===== src/rtl/mccpu_ctrl_pkg.sv =====
// Shared encodings for the multi-cycle controller: select codes, ALU ops,
// FSM states, instruction classes and MIPS opcode/funct values.
package mccpu_ctrl_pkg;

    localparam logic [4:0] LINK_REG = 5'd31;

    localparam logic [3:0] ALU_NOP = 4'd0,  ALU_ADD = 4'd1,  ALU_SUB  = 4'd2,
                           ALU_AND = 4'd3,  ALU_OR  = 4'd4,  ALU_SLT  = 4'd5,
                           ALU_SLTU = 4'd6, ALU_SLL = 4'd7,  ALU_NOR  = 4'd8,
                           ALU_SRL = 4'd9,  ALU_LUI = 4'd10;

    localparam logic [1:0] NPC_ALU = 2'd0, NPC_ALUOUT = 2'd1, NPC_JUMP = 2'd2, NPC_RS = 2'd3;
    localparam logic [1:0] WD_ALUOUT = 2'd0, WD_MDR = 2'd1, WD_PC = 2'd2;
    localparam logic [1:0] GPR_RD = 2'd0, GPR_RT = 2'd1, GPR_LINK = 2'd2;
    localparam logic [1:0] SRCA_PC = 2'd0, SRCA_RS = 2'd1, SRCA_SHAMT = 2'd2;
    localparam logic [1:0] SRCB_RT = 2'd0, SRCB_4 = 2'd1, SRCB_IMM = 2'd2, SRCB_IMM_SL2 = 2'd3;

    localparam logic [5:0] OP_R    = 6'b000000, OP_LW   = 6'b100011, OP_SW   = 6'b101011,
                           OP_BEQ  = 6'b000100, OP_BNE  = 6'b000101, OP_J    = 6'b000010,
                           OP_JAL  = 6'b000011, OP_ADDI = 6'b001000, OP_ADDIU = 6'b001001,
                           OP_ANDI = 6'b001100, OP_ORI  = 6'b001101, OP_SLTI = 6'b001010,
                           OP_LUI  = 6'b001111;

    localparam logic [5:0] FN_ADD = 6'h20, FN_ADDU = 6'h21, FN_SUB = 6'h22, FN_SUBU = 6'h23,
                           FN_AND = 6'h24, FN_OR   = 6'h25, FN_NOR = 6'h27, FN_SLT  = 6'h2a,
                           FN_SLTU = 6'h2b, FN_SLL = 6'h00, FN_SRL = 6'h02, FN_SLLV = 6'h04,
                           FN_SRLV = 6'h06, FN_JR  = 6'h08;

    typedef enum logic [2:0] {
        S_FETCH = 3'd0, S_DCODE = 3'd1, S_EXE = 3'd2, S_MEM = 3'd3, S_WB = 3'd4
    } state_e;

    typedef enum logic [3:0] {
        C_R, C_IALU, C_LW, C_SW, C_BEQ, C_BNE, C_J, C_JAL, C_JR, C_ILL
    } ins_class_e;

endpackage


===== src/rtl/mccpu_ctrl_if.sv =====
// Controller <-> datapath bundle: IR fields and Zero in, control word out.
interface mccpu_ctrl_if;
    logic [5:0] Op;
    logic [5:0] Funct;
    logic       Zero;
    logic       PCWrite, IRWrite, RegWrite, MemWrite, IorD, EXTOp, Illegal;
    logic [1:0] ALUSrcA, ALUSrcB, NPCOp, WDSel, GPRSel;
    logic [3:0] ALUOp;

    modport master (
        input  Op, Funct, Zero,
        output PCWrite, IRWrite, RegWrite, MemWrite, IorD, EXTOp, Illegal,
               ALUSrcA, ALUSrcB, NPCOp, WDSel, GPRSel, ALUOp
    );
    modport slave (
        output Op, Funct, Zero,
        input  PCWrite, IRWrite, RegWrite, MemWrite, IorD, EXTOp, Illegal,
               ALUSrcA, ALUSrcB, NPCOp, WDSel, GPRSel, ALUOp
    );
endinterface


===== src/rtl/mccpu_decode.sv =====
// Combinational Op/Funct lookup: instruction class, EXE-stage ALU op,
// shamt-as-A flag and immediate sign-extend flag.
module mccpu_decode
    import mccpu_ctrl_pkg::*;
(
    input  logic [5:0] op,
    input  logic [5:0] funct,
    output ins_class_e cls,
    output logic [3:0] alu_op,
    output logic       shamt_a,
    output logic       sext
);
    always_comb begin
        cls     = C_ILL;
        alu_op  = ALU_ADD;
        shamt_a = 1'b0;
        sext    = 1'b1;
        case (op)
            OP_R: begin
                cls = C_R;
                case (funct)
                    FN_ADD, FN_ADDU: alu_op = ALU_ADD;
                    FN_SUB, FN_SUBU: alu_op = ALU_SUB;
                    FN_AND:          alu_op = ALU_AND;
                    FN_OR:           alu_op = ALU_OR;
                    FN_NOR:          alu_op = ALU_NOR;
                    FN_SLT:          alu_op = ALU_SLT;
                    FN_SLTU:         alu_op = ALU_SLTU;
                    FN_SLL:  begin alu_op = ALU_SLL; shamt_a = 1'b1; end
                    FN_SRL:  begin alu_op = ALU_SRL; shamt_a = 1'b1; end
                    FN_SLLV:         alu_op = ALU_SLL;
                    FN_SRLV:         alu_op = ALU_SRL;
                    FN_JR:           cls = C_JR;
                    default:         cls = C_ILL;
                endcase
            end
            OP_ADDI, OP_ADDIU: cls = C_IALU;
            OP_SLTI: begin cls = C_IALU; alu_op = ALU_SLT; end
            OP_ANDI: begin cls = C_IALU; alu_op = ALU_AND; sext = 1'b0; end
            OP_ORI:  begin cls = C_IALU; alu_op = ALU_OR;  sext = 1'b0; end
            OP_LUI:  begin cls = C_IALU; alu_op = ALU_LUI; sext = 1'b0; end
            OP_LW:   cls = C_LW;
            OP_SW:   cls = C_SW;
            OP_BEQ:  begin cls = C_BEQ; alu_op = ALU_SUB; end
            OP_BNE:  begin cls = C_BNE; alu_op = ALU_SUB; end
            OP_J:    cls = C_J;
            OP_JAL:  cls = C_JAL;
            default: cls = C_ILL;
        endcase
    end
endmodule


===== src/rtl/mccpu_ctrl.sv =====
// Multi-cycle control FSM (FETCH/DCODE/EXE/MEM/WB) driving the datapath
// control word; outputs are combinational from state, IR fields and Zero.
module mccpu_ctrl
    import mccpu_ctrl_pkg::*;
(
    input  logic         clk,
    input  logic         rstn,
    mccpu_ctrl_if.master bus
);
    state_e     state, state_nxt;
    ins_class_e cls;
    logic [3:0] dec_alu;
    logic       dec_shamt, dec_sext;

    mccpu_decode u_dec (
        .op      (bus.Op),
        .funct   (bus.Funct),
        .cls     (cls),
        .alu_op  (dec_alu),
        .shamt_a (dec_shamt),
        .sext    (dec_sext)
    );

    always_ff @(posedge clk or negedge rstn) begin
        if (!rstn) state <= S_FETCH;
        else       state <= state_nxt;
    end

    always_comb begin
        state_nxt    = S_FETCH;
        bus.PCWrite  = 1'b0;
        bus.IRWrite  = 1'b0;
        bus.RegWrite = 1'b0;
        bus.MemWrite = 1'b0;
        bus.IorD     = 1'b0;
        bus.EXTOp    = 1'b0;
        bus.Illegal  = 1'b0;
        bus.ALUSrcA  = SRCA_PC;
        bus.ALUSrcB  = SRCB_RT;
        bus.NPCOp    = NPC_ALU;
        bus.WDSel    = WD_ALUOUT;
        bus.GPRSel   = GPR_RD;
        bus.ALUOp    = ALU_NOP;
        // Reset held low: state already reads FETCH, so gate everything to idle.
        if (rstn) begin
            case (state)
                S_FETCH: begin
                    bus.IRWrite = 1'b1;
                    bus.PCWrite = 1'b1;
                    bus.ALUSrcB = SRCB_4;
                    bus.ALUOp   = ALU_ADD;
                    state_nxt   = S_DCODE;
                end
                S_DCODE: begin
                    // Branch target precomputed into ALUOut for EXE.
                    bus.ALUSrcB = SRCB_IMM_SL2;
                    bus.EXTOp   = 1'b1;
                    bus.ALUOp   = ALU_ADD;
                    case (cls)
                        C_J:   begin bus.PCWrite = 1'b1; bus.NPCOp = NPC_JUMP; end
                        C_JAL: begin
                            bus.PCWrite  = 1'b1;
                            bus.NPCOp    = NPC_JUMP;
                            bus.RegWrite = 1'b1;
                            bus.GPRSel   = GPR_LINK;
                            bus.WDSel    = WD_PC;
                        end
                        C_JR:  begin bus.PCWrite = 1'b1; bus.NPCOp = NPC_RS; end
                        C_ILL: bus.Illegal = 1'b1;
                        default: state_nxt = S_EXE;
                    endcase
                end
                S_EXE: begin
                    case (cls)
                        C_R: begin
                            bus.ALUSrcA = dec_shamt ? SRCA_SHAMT : SRCA_RS;
                            bus.ALUOp   = dec_alu;
                            state_nxt   = S_WB;
                        end
                        C_IALU: begin
                            bus.ALUSrcA = SRCA_RS;
                            bus.ALUSrcB = SRCB_IMM;
                            bus.EXTOp   = dec_sext;
                            bus.ALUOp   = dec_alu;
                            state_nxt   = S_WB;
                        end
                        C_LW, C_SW: begin
                            bus.ALUSrcA = SRCA_RS;
                            bus.ALUSrcB = SRCB_IMM;
                            bus.EXTOp   = 1'b1;
                            bus.ALUOp   = ALU_ADD;
                            state_nxt   = S_MEM;
                        end
                        C_BEQ, C_BNE: begin
                            bus.ALUSrcA = SRCA_RS;
                            bus.ALUOp   = ALU_SUB;
                            bus.NPCOp   = NPC_ALUOUT;
                            bus.PCWrite = (cls == C_BEQ) ? bus.Zero : ~bus.Zero;
                        end
                        default: ;
                    endcase
                end
                S_MEM: begin
                    bus.IorD = 1'b1;
                    if (cls == C_SW) bus.MemWrite = 1'b1;
                    if (cls == C_LW) state_nxt = S_WB;
                end
                S_WB: begin
                    case (cls)
                        C_LW:   begin bus.RegWrite = 1'b1; bus.WDSel = WD_MDR; bus.GPRSel = GPR_RT; end
                        C_IALU: begin bus.RegWrite = 1'b1; bus.GPRSel = GPR_RT; end
                        C_R:    bus.RegWrite = 1'b1;
                        default: ;
                    endcase
                end
                default: ;
            endcase
        end
    end
endmodule


===== src/flat_wrapper.sv =====
// flat-port wrapper written by rule: the top's interface ports become plain ports
module mccpu_ctrl_flat import mccpu_ctrl_pkg::*;
  (clk, rstn, bus_Op, bus_Funct, bus_Zero, bus_PCWrite, bus_IRWrite, bus_RegWrite, bus_MemWrite, bus_IorD, bus_EXTOp, bus_Illegal, bus_ALUSrcA, bus_ALUSrcB, bus_NPCOp, bus_WDSel, bus_GPRSel, bus_ALUOp);
  mccpu_ctrl_if bus_i ();
  input  logic clk;
  input  logic rstn;
  input wire logic [$bits(bus_i.Op)-1:0] bus_Op;
  input wire logic [$bits(bus_i.Funct)-1:0] bus_Funct;
  input wire logic [$bits(bus_i.Zero)-1:0] bus_Zero;
  output wire logic [$bits(bus_i.PCWrite)-1:0] bus_PCWrite;
  output wire logic [$bits(bus_i.IRWrite)-1:0] bus_IRWrite;
  output wire logic [$bits(bus_i.RegWrite)-1:0] bus_RegWrite;
  output wire logic [$bits(bus_i.MemWrite)-1:0] bus_MemWrite;
  output wire logic [$bits(bus_i.IorD)-1:0] bus_IorD;
  output wire logic [$bits(bus_i.EXTOp)-1:0] bus_EXTOp;
  output wire logic [$bits(bus_i.Illegal)-1:0] bus_Illegal;
  output wire logic [$bits(bus_i.ALUSrcA)-1:0] bus_ALUSrcA;
  output wire logic [$bits(bus_i.ALUSrcB)-1:0] bus_ALUSrcB;
  output wire logic [$bits(bus_i.NPCOp)-1:0] bus_NPCOp;
  output wire logic [$bits(bus_i.WDSel)-1:0] bus_WDSel;
  output wire logic [$bits(bus_i.GPRSel)-1:0] bus_GPRSel;
  output wire logic [$bits(bus_i.ALUOp)-1:0] bus_ALUOp;
  assign bus_i.Op = bus_Op;
  assign bus_i.Funct = bus_Funct;
  assign bus_i.Zero = bus_Zero;
  assign bus_PCWrite = bus_i.PCWrite;
  assign bus_IRWrite = bus_i.IRWrite;
  assign bus_RegWrite = bus_i.RegWrite;
  assign bus_MemWrite = bus_i.MemWrite;
  assign bus_IorD = bus_i.IorD;
  assign bus_EXTOp = bus_i.EXTOp;
  assign bus_Illegal = bus_i.Illegal;
  assign bus_ALUSrcA = bus_i.ALUSrcA;
  assign bus_ALUSrcB = bus_i.ALUSrcB;
  assign bus_NPCOp = bus_i.NPCOp;
  assign bus_WDSel = bus_i.WDSel;
  assign bus_GPRSel = bus_i.GPRSel;
  assign bus_ALUOp = bus_i.ALUOp;
  mccpu_ctrl u_core (.clk(clk), .rstn(rstn), .bus(bus_i));
endmodule

===== config.mk =====
export PLATFORM = ihp-sg13g2
export DESIGN_NAME = mccpu_ctrl_flat
export DESIGN_NICKNAME = d
export VERILOG_FILES = /design/src/rtl/mccpu_ctrl_pkg.sv /design/src/rtl/mccpu_ctrl_if.sv /design/src/rtl/mccpu_decode.sv /design/src/rtl/mccpu_ctrl.sv /design/src/flat_wrapper.sv
export SDC_FILE = /design/constraint.sdc
export NUM_CORES = 1
export LEC_CHECK = 0
export BUFFER_PORTS_ARGS = -buffer_cell sg13g2_buf_2
export CORE_MARGIN = 35
export CORE_UTILIZATION = 40
export CTS_CLUSTER_SIZE = 6
export DETAILED_ROUTE_END_ITERATION = 6
export SYNTH_ARGS = -nofsm -noshare
export SYNTH_HDL_FRONTEND = slang
export SYNTH_SLANG_ARGS = --single-unit

===== constraint.sdc =====
create_clock -name clk -period 2.65 [get_ports clk]
set_input_delay 0.3975 -clock clk [delete_from_list [all_inputs] [get_ports clk]]
set_output_delay 0.3975 -clock clk [all_outputs]
set_load 0.01 [all_outputs]

[Word-level counts from Yosys, hierarchy flattened]
Cells that the tools add are included.
Word-level totals
  output and inout port bits: 21
  register bits: 3
Cells by class
  bitwise gates (word level): 1
  muxes and demuxes: 55
  reduce and logical (&&, ||, !) cells: 23
  equality and inequality tests: 38
Operators by type and width (number)
  6-bit == test (second input constant): 11
  4-bit one-hot mux with 8 select lines: 2
  6-bit by 4-bit == test with 1-bit output (second input constant): 7
  6-bit by 3-bit == test with 1-bit output (second input constant): 4
  1-bit two-way mux: 24
  4-bit one-hot mux with 6 select lines: 1
  2-bit OR reduction: 11
  2-bit two-way mux: 10
  2-bit one-hot mux with 2 select lines: 5
  6-bit by 2-bit == test with 1-bit output (second input constant): 3
  4-bit by 3-bit == test with 1-bit output (second input constant): 4
  4-bit one-hot mux with 2 select lines: 2
  13-bit OR reduction: 1
  6-bit zero test: 2
  3-bit one-hot mux with 4 select lines: 1
  4-bit one-hot mux with 3 select lines: 1
  3-bit OR reduction: 4
  4-bit by 2-bit == test with 1-bit output (second input constant): 2
  4-bit == test (second input constant): 2
  3-bit by 2-bit == test with 1-bit output (second input constant): 2
  3-bit two-way mux: 2
  1-bit one-hot mux with 2 select lines: 3
  2-bit one-hot mux with 3 select lines: 1
  3-bit one-hot mux with 2 select lines: 1
  11 further kinds: 11

[Logic depth before layout (Yosys ltp)]
Gate-level depths: netlist of run 1.
  depth after elaboration: 9
  mapped depth: 7
  mapped depth without buffers: 5

[Hierarchy]
A second synthesis of run 1 with hierarchy kept.
Unflattened totals
  cells, all modules: 150
  area, all modules: 1596.5 um2
Modules (own cells, without submodules)
  mccpu_ctrl: times used 1, area each 854.5 um2, cells each 73, seq. area each 147.0 um2
  mccpu_decode: times used 1, area each 742.0 um2, cells each 77, seq. area each 0.0 um2

[Worst setup path after synthesis of run 1]
No wires, ideal clock.
  kind: input-to-output
  start point: input port bus_Funct[0]
  end point: output port bus_PCWrite
  required time: 2.253 ns
  data arrival time: 1.160 ns
  cell stages on the path: 6
  setup slack: 1.092 ns
  cells stage by stage: buf_8 > nor4_1 > nand3b_1 > or3_1 > o21ai_1 > a21o_1
Between the ends
  longest elaborated chain between the ends: 9
RTL lines
  start: declaration: line flat_wrapper.sv:8  | input wire logic [$bits(bus_i.Funct)-1:0] bus_Funct;
  6-bit by 2-bit == test with 1-bit output (tied with other cells): line mccpu_decode.sv:21  | case (funct)
  13-bit OR reduction (no line)
  4-bit one-hot mux with 2 select lines (*): line mccpu_decode.sv:21
  4-bit one-hot mux with 8 select lines (*): line mccpu_decode.sv:18  | case (op)
  4-bit by 3-bit == test with 1-bit output (tied with other cells): line mccpu_ctrl.sv:59  | case (cls)
  3-bit OR reduction (no line) (tied with other cells)
  1-bit two-way mux (on tied branches): line mccpu_ctrl.sv:59, mccpu_ctrl.sv:74
  1-bit one-hot mux with 3 select lines (*): line mccpu_ctrl.sv:46  | case (state)
  1-bit two-way mux (*): line mccpu_ctrl.sv:45  | if (rstn) begin
  end: declaration: line flat_wrapper.sv:10  | output wire logic [$bits(bus_i.PCWrite)-1:0] bus_PCWrite;
Every way passes the cells marked *; elsewhere a longest branch is shown, timed or not.

[Worst setup path after layout of run 1]
  start point: input port bus_Op[2]
  end point: output port bus_ALUOp[0]
Between the ends
  longest elaborated chain between the ends: 8
RTL lines
  start: declaration: line flat_wrapper.sv:7  | input wire logic [$bits(bus_i.Op)-1:0] bus_Op;
  6-bit by 4-bit == test with 1-bit output: line mccpu_decode.sv:18
  6-bit OR reduction (no line)
  4-bit one-hot mux with 8 select lines: line mccpu_decode.sv:18
  4-bit by 1-bit == test with 1-bit output (tied with other cells): line mccpu_ctrl.sv:74  | case (cls)
  2-bit OR reduction (on tied branches)
  4-bit one-hot mux with 3 select lines (*): line mccpu_ctrl.sv:74
  4-bit one-hot mux with 2 select lines (*): line mccpu_ctrl.sv:46
  4-bit two-way mux (*): line mccpu_ctrl.sv:45
  end: declaration: line flat_wrapper.sv:22  | output wire logic [$bits(bus_i.ALUOp)-1:0] bus_ALUOp;
Marked as above.

==> reports/metrics.yaml, run 1 <==
critPathKind: "input pin to output port"
timing.fmax_mhz: 522
synthDominantCellAreaShare_pct: 10.7
worst_path_dominant_cell_family: "buffers and inverters"
top_register: "u_core.state"
postRouteAntennaNets: 0
ys_seq_area_share_pct: 9.13
ys_seq_elements: 3
gp_congestion: 0.512
holdBufCountCts: 0
wl_metal4_um: 219
combPwrFrac_pct: 41.8
clock-root-buffer: "buf_2"
intPower_w: 0.000117
whs_ns: 0.422
seq_power_share_pct: 36.9
cp.required_ns: 2.25
synth_area_um2: 1610
p_sw_w: 0.0000589
worstPathCellList: "buf_2 -> buf_1 -> buf_1 -> nand3b_1 -> a21oi_1 -> a22oi_1 -> nand3b_1 -> o21ai_1 -> buf_2"
fin_crit_ns: 1.91
synthTopCellsByArea: "o21ai_1 11%, dfrbpq_1 9.1%, nor2_1 9.0%"
fillers: 262
layout-drive-gt1-share_pct: 22.2
ys_types: 30
routed_wl_mm: 4.90
synth_top_cell_by_area: "o21ai_1"
numPortBuffers: 35
switching_share_pct: 33.6
path_clk_slew_ns: 0.03
hp-class: "flop to flop"
die_y_um: 133
tightest_slew_ns: 0.266
max_cap_violations: 0
core_um2: 3830
end_kind: "output port"
drtIter0Drc: 97
syn_inst: 156
areaGrowthSynthToFinish_pct: 17.9
largest_reg_flops: 3
wl_per_cell_um: 25.3
cts_resized: 0
critPathArrivalTime_ns: 1.52
die_w_um: 133
via_per_inst: 6.28
htree_levels: 1
die_area_um2: 17800
grt_overflow: 0
clockBufferDepth: 2
post-route-util_pct: 49.5
rows: 16
grt_max_degree: 9
critPathMaxFanout: 8
wl_metal2_mm: 2.49
syn_nets: 171
drc_errors: 0
tns_ns: 0
ir_drop_uv: 351
finalSetupViolCount: 0
cpPeakStageDelay_ns: 0.18
regArea_um2: 147
layout.nets: 210
fanout_violations: 0
grt_antenna_before_repair: 0
yosysWarnings: 1
status: "completed"
pwr-share-clk_pct: 21.4
postCtsSetupRepairBufs: 0
clkSinkCount: 3
top_regs: "u_core.state: 3 flops"
nWellTaps: 0
slew_violations: 0
num_vias: 1218
first_pass_iters: 4
slowest_stage: "buf_1"
leakagePower_nw: 124
grt_pass1_vias: 1132
finalCritPeriodShare_pct: 72.3
ioPinCount: 36
dp_hpwl_mm: 4.20
hold_violations: 0
gr-usage-all-layers_pct: 3.63
grt_pass1_wl_mm: 7.33
crit_buf_inv: 4
skew_ns: 0.00279
numCtsBuffers: 3
synth_area_per_cell_um2: 10.3
n_antenna_cell: 0
rsz0062_at_grt: "no"
worstSetupStartpointType: "input pin"
powerDensity_nw_per_um2: 92.5
maxSlewHeadroom_pct: 89.4
clk_latency_ns: 0.13
dr_wl_metal3_mm: 2.19
start_util_pct: 42.0
cts_tree: "done"
multi_input_area_um2: 1300
-- worst paths after layout --
kind	start	end	slack (ns)	cells after the start
worst max-delay path	bus_Op[2]	bus_ALUOp[0]	0.74	9
worst max register to register	u_core.state[1]	u_core.state[2]	1.64	5
worst min register to register	u_core.state[2]	u_core.state[1]	0.42	3
max in group asynchronous	rstn	u_core.state[0]	2.16	1
worst min-delay path	u_core.state[2]	u_core.state[1]	0.42	3
min in group asynchronous	rstn	u_core.state[2]	0.47	1
-- power groups by stage --
| stage | sequential [W] | clock [W] | combinational (W) |
|---|---|---|---|
| final | 0.0000647 | 0.0000375 | 0.0000734 |
| after global routing | 0.0000650 | 0.0000413 | 0.0000807 |
| after CTS | 0.0000647 | 0.0000377 | 0.0000732 |
| after detailed placement | 0.0000654 | 0 | 0.0000729 |
| after global placement | 0.0000653 | 0 | 0.0000713 |
| after floorplan | 0.0000648 | 0 | 0.0000491 |
-- Yosys cell counts --
| cell type | n |
|---|---|
| buf_8 | 2 |
| a21oi_1 | 13 |
| or3_1 | 2 |
| xnor2_1 | 2 |
| a221oi_1 | 2 |
| nor4_1 | 5 |
| nand3b_1 | 8 |
| buf_2 | 4 |
| nor3_1 | 6 |
| nand4_1 | 2 |
| nand2b_1 | 7 |
| dfrbpq_1 | 3 |
| nor2b_1 | 9 |
| a22oi_1 | 5 |
| a21o_1 | 2 |
| buf_4 | 2 |
| and3_1 | 1 |
| inv_1 | 7 |
| nor4_2 | 1 |
| buf_1 | 2 |
| nand3_1 | 4 |
| nand2_1 | 14 |
| nor2_1 | 20 |
| o21ai_1 | 19 |
| nor2b_2 | 2 |
| and2_1 | 7 |
| nand2_2 | 1 |
| or4_2 | 1 |
| or2_1 | 2 |
| and4_1 | 1 |
-- final cells by class --
cell class                 count  area share [%]
inverter                       7            2.01
clock buffer                   3            1.43
multi-input combinational    136            68.4
timing repair buffer          44            20.2
sequential                     3            7.74
clock inverter                 1           0.287
-- tightest hold or removal path: stages (launching register included) --
cell and delay [ns]:
dfrbpq_1 0.20, nor2b_2 0.07, o21ai_1 0.07, a21oi_1 0.04
-- per-layer routing --
layer	share of wire [%]	global-route usage [%]	up-vias
Metal1	-	-	622
Metal2	51	9.16	549
Metal3	45	5.56	47
Metal4	4.5	0.202	0
Metal5	0	0	-
-- placed cells by master, fill, tap and decap left out, types with 4 or more instances in the layout --
master    count
nor4_1        5
o21ai_1      19
nand2_1      14
nand2b_1      7
nand3b_1      8
buf_1         9
nand3_1       4
and2_1        7
nor2_1       20
buf_2        38
nor3_1        6
a22oi_1       5
nor2b_1       9
inv_1         8
a21oi_1      13
-- cell families (layout without fill, tap and decap cells) --
kind of cell,count (synthesis),after routing,share of synthesized area (%)
and+or+nand+nor,93,93,54.0
DFF,3,3,9.13
buffers and inverters,17,55,10.3
xor gates and xnor gates,2,2,1.80
AOI/OAI and AO/OA,41,41,24.8
-- metrics by stage --
stage	setup WS, ns	power [W]	std cells	cell area, um^2
final	0.735	0.000176	194	1900
after global routing	0.597	0.000187	194	1900
after CTS	0.747	0.000176	194	1900
after detailed placement	0.749	0.000138	190	1870
after global placement	0.793	0.000137	190	1870
after floorplan	1.09	0.000114	156	1610
No activity file was read; power rests on OpenSTA's default activity.
==> run 2, diff against run 1 <==
- PLACE_DENSITY: unset -> 0.66
- clock period: 2.65 -> 1.6 ns (I/O delays scaled with it)
==> run 2 against run 1 <==
  * Sequential power up 65%
  * Routed wire length is 3.5% higher
  * Critical endpoint is now bus_RegWrite
  * Core utilization increased by 1.9 points
  * Non-clock buffer count rose by 10
  * Design area up 3.9%
  * Clock power is 81% higher
  * Critical path depth is 4 lower
  * Worst hold slack lost 0.11 ns
==> reports/metrics.yaml, run 2 (synthesis results as in run 1) <==
power_w: 0.000302  # +72%
numCtsBuffers: 3  # unchanged
cts_tree: "done"
start_util_pct: 42.0  # unchanged
postCtsSetupRepairBufs: 0  # unchanged
clkSinkCount: 3  # unchanged
via_per_inst: 5.98  # -4.8%
max_cap_violations: 0  # unchanged
slowest_stage: "nor4_1"
grt_pass1_wl_mm: 7.64  # +4.2%
layout.nets: 220  # +4.8%
holdBufCountCts: 0  # unchanged
ioPinCount: 36  # unchanged
routed_wl_mm: 5.07  # +3.5%
final_common_cell: "buf_2"
worstSetupStartpointType: "flop"
tightest_slew_ns: 0.347  # +0.0812 ns
n_antenna_cell: 0  # unchanged
die_area_um2: 17800  # unchanged
clockBufferDepth: 2  # unchanged
hold_violations: 0  # unchanged
rows: 16  # unchanged
cts_resized: 0  # unchanged
skew_ns: 0.00753  # +0.00474 ns
grt_max_degree: 9  # unchanged
drtIter0Drc: 96  # -1.0%
clk_latency_ns: 0.14  # about the same
gp_congestion: 0.510  # -0.37%
layout-drive-gt1-share_pct: 21.6  # -0.60 points
grt_overflow: 0  # unchanged
finalCritPeriodShare_pct: 95.1
crit_path_end: "bus_RegWrite"
r2r-end: "u_core.state[2]"
critPathMaxFanout: 7  # -1
path_clk_slew_ns: 0.04  # about the same
critPathKind: "flop to output port"
num_vias: 1219  # +0.082%
placed_cell_area_um2: 1940  # +4.0%
status: "completed"
fanout_violations: 0  # unchanged
cpPeakStageDelay_ns: 0.31  # +0.13 ns
numPortBuffers: 35  # unchanged
die_w_um: 133  # unchanged
grt_pass1_vias: 1238  # +9.4%
postRouteAntennaNets: 0  # unchanged
leakagePower_nw: 119  # -4.5%
clock-root-buffer: "buf_2"
finalSetupViolCount: 0  # unchanged
slew_violations: 0  # unchanged
drc_errors: 0  # unchanged
nWellTaps: 0  # unchanged
hp-class: "input pin to asynchronous set/reset pin"
dp_hpwl_mm: 4.43  # +5.5%
critPathArrivalTime_ns: 1.28  # -0.24 ns
whs_ns: 0.311  # -0.110 ns
wl_per_cell_um: 24.9  # -1.6%
worst_path_dominant_cell_family: "simple AND/OR/NAND/NOR gates"
r2r_slack_ns: 0.72  # -0.92 ns
gr-usage-all-layers_pct: 3.73  # +0.095 points
top_regs: "u_core.state: 3 flops"
grt_antenna_before_repair: 0  # unchanged
final_cell_mix: "39 x buf_2, 20 x nor2_1, 19 x o21ai_1"
reg2regPathDepth: 5  # unchanged
startpoint: "u_core.state[0]"
timing.fmax_mhz: 657
die_y_um: 133  # unchanged
core_um2: 3830  # unchanged
end_kind: "output port"
first_pass_iters: 4  # unchanged
crit_buf_inv: 1  # -3
cp.required_ns: 1.36  # -0.89 ns
maxSlewHeadroom_pct: 86.2  # -3.2 points
fin_crit_ns: 1.52
powerDensity_nw_per_um2: 153  # +65%
post-route-cell-area_um2: 1970  # +3.9%
worstPathCellList: "nor2b_2 -> nand3_1 -> nor4_1 -> or3_1 -> buf_2"
fillers: 268  # +2.3%
areaGrowthSynthToFinish_pct: 22.5
cp.depth: 5  # -4
tns_ns: 0  # unchanged
r2r_start: "u_core.state[1]"
ir_drop_uv: 613  # +74%
htree_levels: 1  # unchanged
rsz0062_at_grt: "no"
top_register: "u_core.state"
largest_reg_flops: 3  # unchanged
==> run 2: cell count changes in the layout (fill, tap and decap cells not counted), sizes merged <==
cell	previous run	this run
buf	47	57
==> run 2: stage by stage <==
step                      setup WS, ns  cells  utilization, %
after global routing          0.000928    204            51.5
after CTS                       0.0663    204            51.5
after floorplan                  0.357    156               -
final                           0.0790    204            51.5
after detailed placement         0.102    200            50.6
after global placement           0.143    200            50.6
==> run 2: how the worst min path moves through the flow <==
stage / from / to / depth (start not counted)
finish: rstn / u_core.state[2] / 1
detailed placement: u_core.state[0] / u_core.state[0] / 2
global placement: u_core.state[0] / u_core.state[0] / 2
floorplan: rstn / u_core.state[0] / 0
global route: rstn / u_core.state[2] / 1
CTS: rstn / u_core.state[2] / 1
==> run 2: power by group <==
part,internal (W),switching [W]
Sequential,0.000104,0.00000275
Clock,0.0000385,0.0000291
Combinational,0.0000534,0.0000735
Total,0.000196,0.000105
==> run 2: cell type report <==
class	instances	area, um^2	area share, %
timing repair buffer	54	457	23.2
sequential	3	147	7.45
inverter	7	38.1	1.93
clock buffer	3	27.2	1.38
clock inverter	1	5.44	0.276
multi-input combinational	136	1300	65.8
==> run 2: per-layer routing <==
| metal | wire, um | GRT usage [%] | vias up |
|---|---|---|---|
| Metal5 | 0 | 0 | - |
| Metal4 | 184 | 0.278 | 0 |
| Metal3 | 2150 | 5.66 | 32 |
| Metal2 | 2730 | 9.39 | 544 |
| Metal1 | - | - | 643 |
==> run 3, diff against run 2 <==
- CORE_AREA: unset -> 35 35 98 101
- CORE_MARGIN: 35 -> unset
- CORE_UTILIZATION: 40 -> unset
- DIE_AREA: unset -> 0 0 133 136
- PLACE_DENSITY: 0.66 -> 0.68
==> run 3 against run 2 <==
  * Worst hold slack worse by 0.0083 ns
  * Count of clock-buffer cells in the layout unchanged
  * Clock skew down 0.0064 ns
  * Critical endpoint is now bus_ALUOp[0]
  * Combinational power about the same
  * Sequential cell count unchanged
  * Global-route usage down 0.18 points
  * First-iteration DRC count down 31%
  * Core utilization down 0.13 points
  * Largest cell class unchanged
  * Critical path type is now input pin to output port
  * Sequential power about the same
==> reports/metrics.yaml, run 3 (synthesis results as in run 1) <==
status: "completed"
htree_levels: 1  # unchanged
drc_errors: 0  # unchanged
via_per_inst: 6.12  # +2.5%
critPathArrivalTime_ns: 1.26  # -0.02 ns
die_area_um2: 18100  # +1.6%
ir_drop_uv: 921  # +50%
clockBufferDepth: 2  # unchanged
numCtsBuffers: 3  # unchanged
grt_antenna_before_repair: 0  # unchanged
leakagePower_nw: 120  # +1.1%
num_vias: 1231  # +0.98%
routed_wl_mm: 4.96  # -2.3%
maxSlewHeadroom_pct: 89.1  # +2.9 points
layout.nets: 217  # -1.4%
cp.required_ns: 1.36  # about the same
rows: 16  # unchanged
hp-class: "input pin to asynchronous set/reset pin"
tns_ns: 0  # unchanged
clkSinkCount: 3  # unchanged
fanout_violations: 0  # unchanged
clock-root-buffer: "buf_2"
worstPathCellList: "buf_2 -> nor2b_1 -> a221oi_1 -> o21ai_1 -> nand3b_1 -> o21ai_1 -> buf_2"
core_um2: 3800  # -0.76%
clk_latency_ns: 0.14  # about the same
setup_slack_ns: 0.104  # +0.0249 ns
final_common_cell: "buf_2"
nWellTaps: 0  # unchanged
tightest_slew_ns: 0.275  # -0.0727 ns
hold_violations: 0  # unchanged
grt_overflow: 0  # unchanged
grt_pass1_wl_mm: 7.32  # -4.2%
n_antenna_cell: 0  # unchanged
rsz0062_at_grt: "no"
post-place-ws_ns: 0.114  # +0.0126 ns
postRouteAntennaNets: 0  # unchanged
slew_violations: 0  # unchanged
die_w_um: 133  # -0.32%
first_pass_iters: 4  # unchanged
crit_buf_inv: 2  # +1
cpPeakStageDelay_ns: 0.24  # -0.07 ns
final_cell_mix: "40 x buf_2, 20 x nor2_1, 19 x o21ai_1"
powerDensity_nw_per_um2: 152  # -0.66%
top_regs: "u_core.state: 3 flops"
largest_reg_flops: 3  # unchanged
dp_hpwl_mm: 4.27  # -3.6%
worst_path_dominant_cell_family: "compound AO/OA/AOI/OAI gates"
skew_ns: 0.00110  # -0.00643 ns
die_y_um: 136  # +1.9%
start_util_pct: 42.3  # +0.32 points
path_clk_slew_ns: 0.03  # about the same
finalCritPeriodShare_pct: 93.5  # -1.6 points
end_kind: "output port"
ioPinCount: 36  # unchanged
max_cap_violations: 0  # unchanged
layout-drive-gt1-share_pct: 22.4  # +0.82 points
slowest_stage: "o21ai_1"
drtIter0Drc: 66  # -31%
finalSetupViolCount: 0  # unchanged
worstSetupStartpointType: "input pin"
cts_tree: "done"
gr-usage-all-layers_pct: 3.55  # -0.18 points
areaGrowthSynthToFinish_pct: 21.3
gp_congestion: 0.506  # -0.80%
grt_pass1_vias: 1174  # -5.2%
top_register: "u_core.state"
fin_crit_ns: 1.50  # -0.0249 ns
wl_per_cell_um: 24.7  # -0.81%
grt_max_degree: 9  # unchanged
timing.fmax_mhz: 668  # +1.7%
holdBufCountCts: 0  # unchanged
critPathMaxFanout: 8  # +1
numPortBuffers: 35  # unchanged
critPathKind: "input pin to output port"
-- run 3: metrics by stage --
step / cells / util, % / hold slack, ns / power [W] / cell area (um^2)
2_1_floorplan: 156 / - / 0.337 / 0.000188 / 1610
3_5_place_dp: 195 / 50.1 / 0.422 / 0.000232 / 1910
3_3_place_gp: 195 / 50.1 / 0.415 / 0.000229 / 1910
5_1_grt: 201 / 51.3 / 0.300 / 0.000316 / 1950
4_1_cts: 199 / 51.0 / 0.301 / 0.000298 / 1940
6_report: 201 / 51.3 / 0.303 / 0.000297 / 1950
-- run 3: layout make-up --
| type | instances | area [um^2] |
|---|---|---|
| repair buffers | 51 | 437 |
| inverters | 7 | 38.1 |
| clock buffers | 3 | 27.2 |
| clock inverters | 1 | 5.44 |
| fillers | 251 | 1850 |
| flip-flops and latches | 3 | 147 |
| multi-input cells | 136 | 1300 |
-- run 3: per-layer routing --
layer | track usage (%) | vias to the layer above | wire, um
Metal3 | 5.47 | 54 | 2170
Metal4 | 0 | 0 | 273
Metal2 | 9.15 | 540 | 2520
Metal1 | - | 637 | -
Metal5 | 0 | - | 0
-- run 3: power breakdown --
group          total (W)  internal, W  switching (W)
logic           0.000124    0.0000524      0.0000719
clock network  0.0000652    0.0000385      0.0000266
registers       0.000107     0.000105     0.00000289
-- run 3: final timing paths --
path / start / end / slack [ns] / depth (start not counted)
max in group asynchronous: rstn / u_core.state[0] / 1.28 / 1
min reg2reg: u_core.state[2] / u_core.state[1] / 0.42 / 3
min: rstn / u_core.state[1] / 0.30 / 1
max reg2reg: u_core.state[1] / u_core.state[2] / 0.64 / 5
min in group clk: bus_Op[4] / u_core.state[1] / 0.42 / 4
max: bus_Funct[1] / bus_ALUOp[0] / 0.10 / 7
-- run 3: timing repair --
| item | 4_1_cts | 5_1_grt |
|---|---|---|
| endpoints found under the setup margin | 0 | 1 |
| setup buffers | 0 | 2 |
| resized for setup | 0 | 0 |
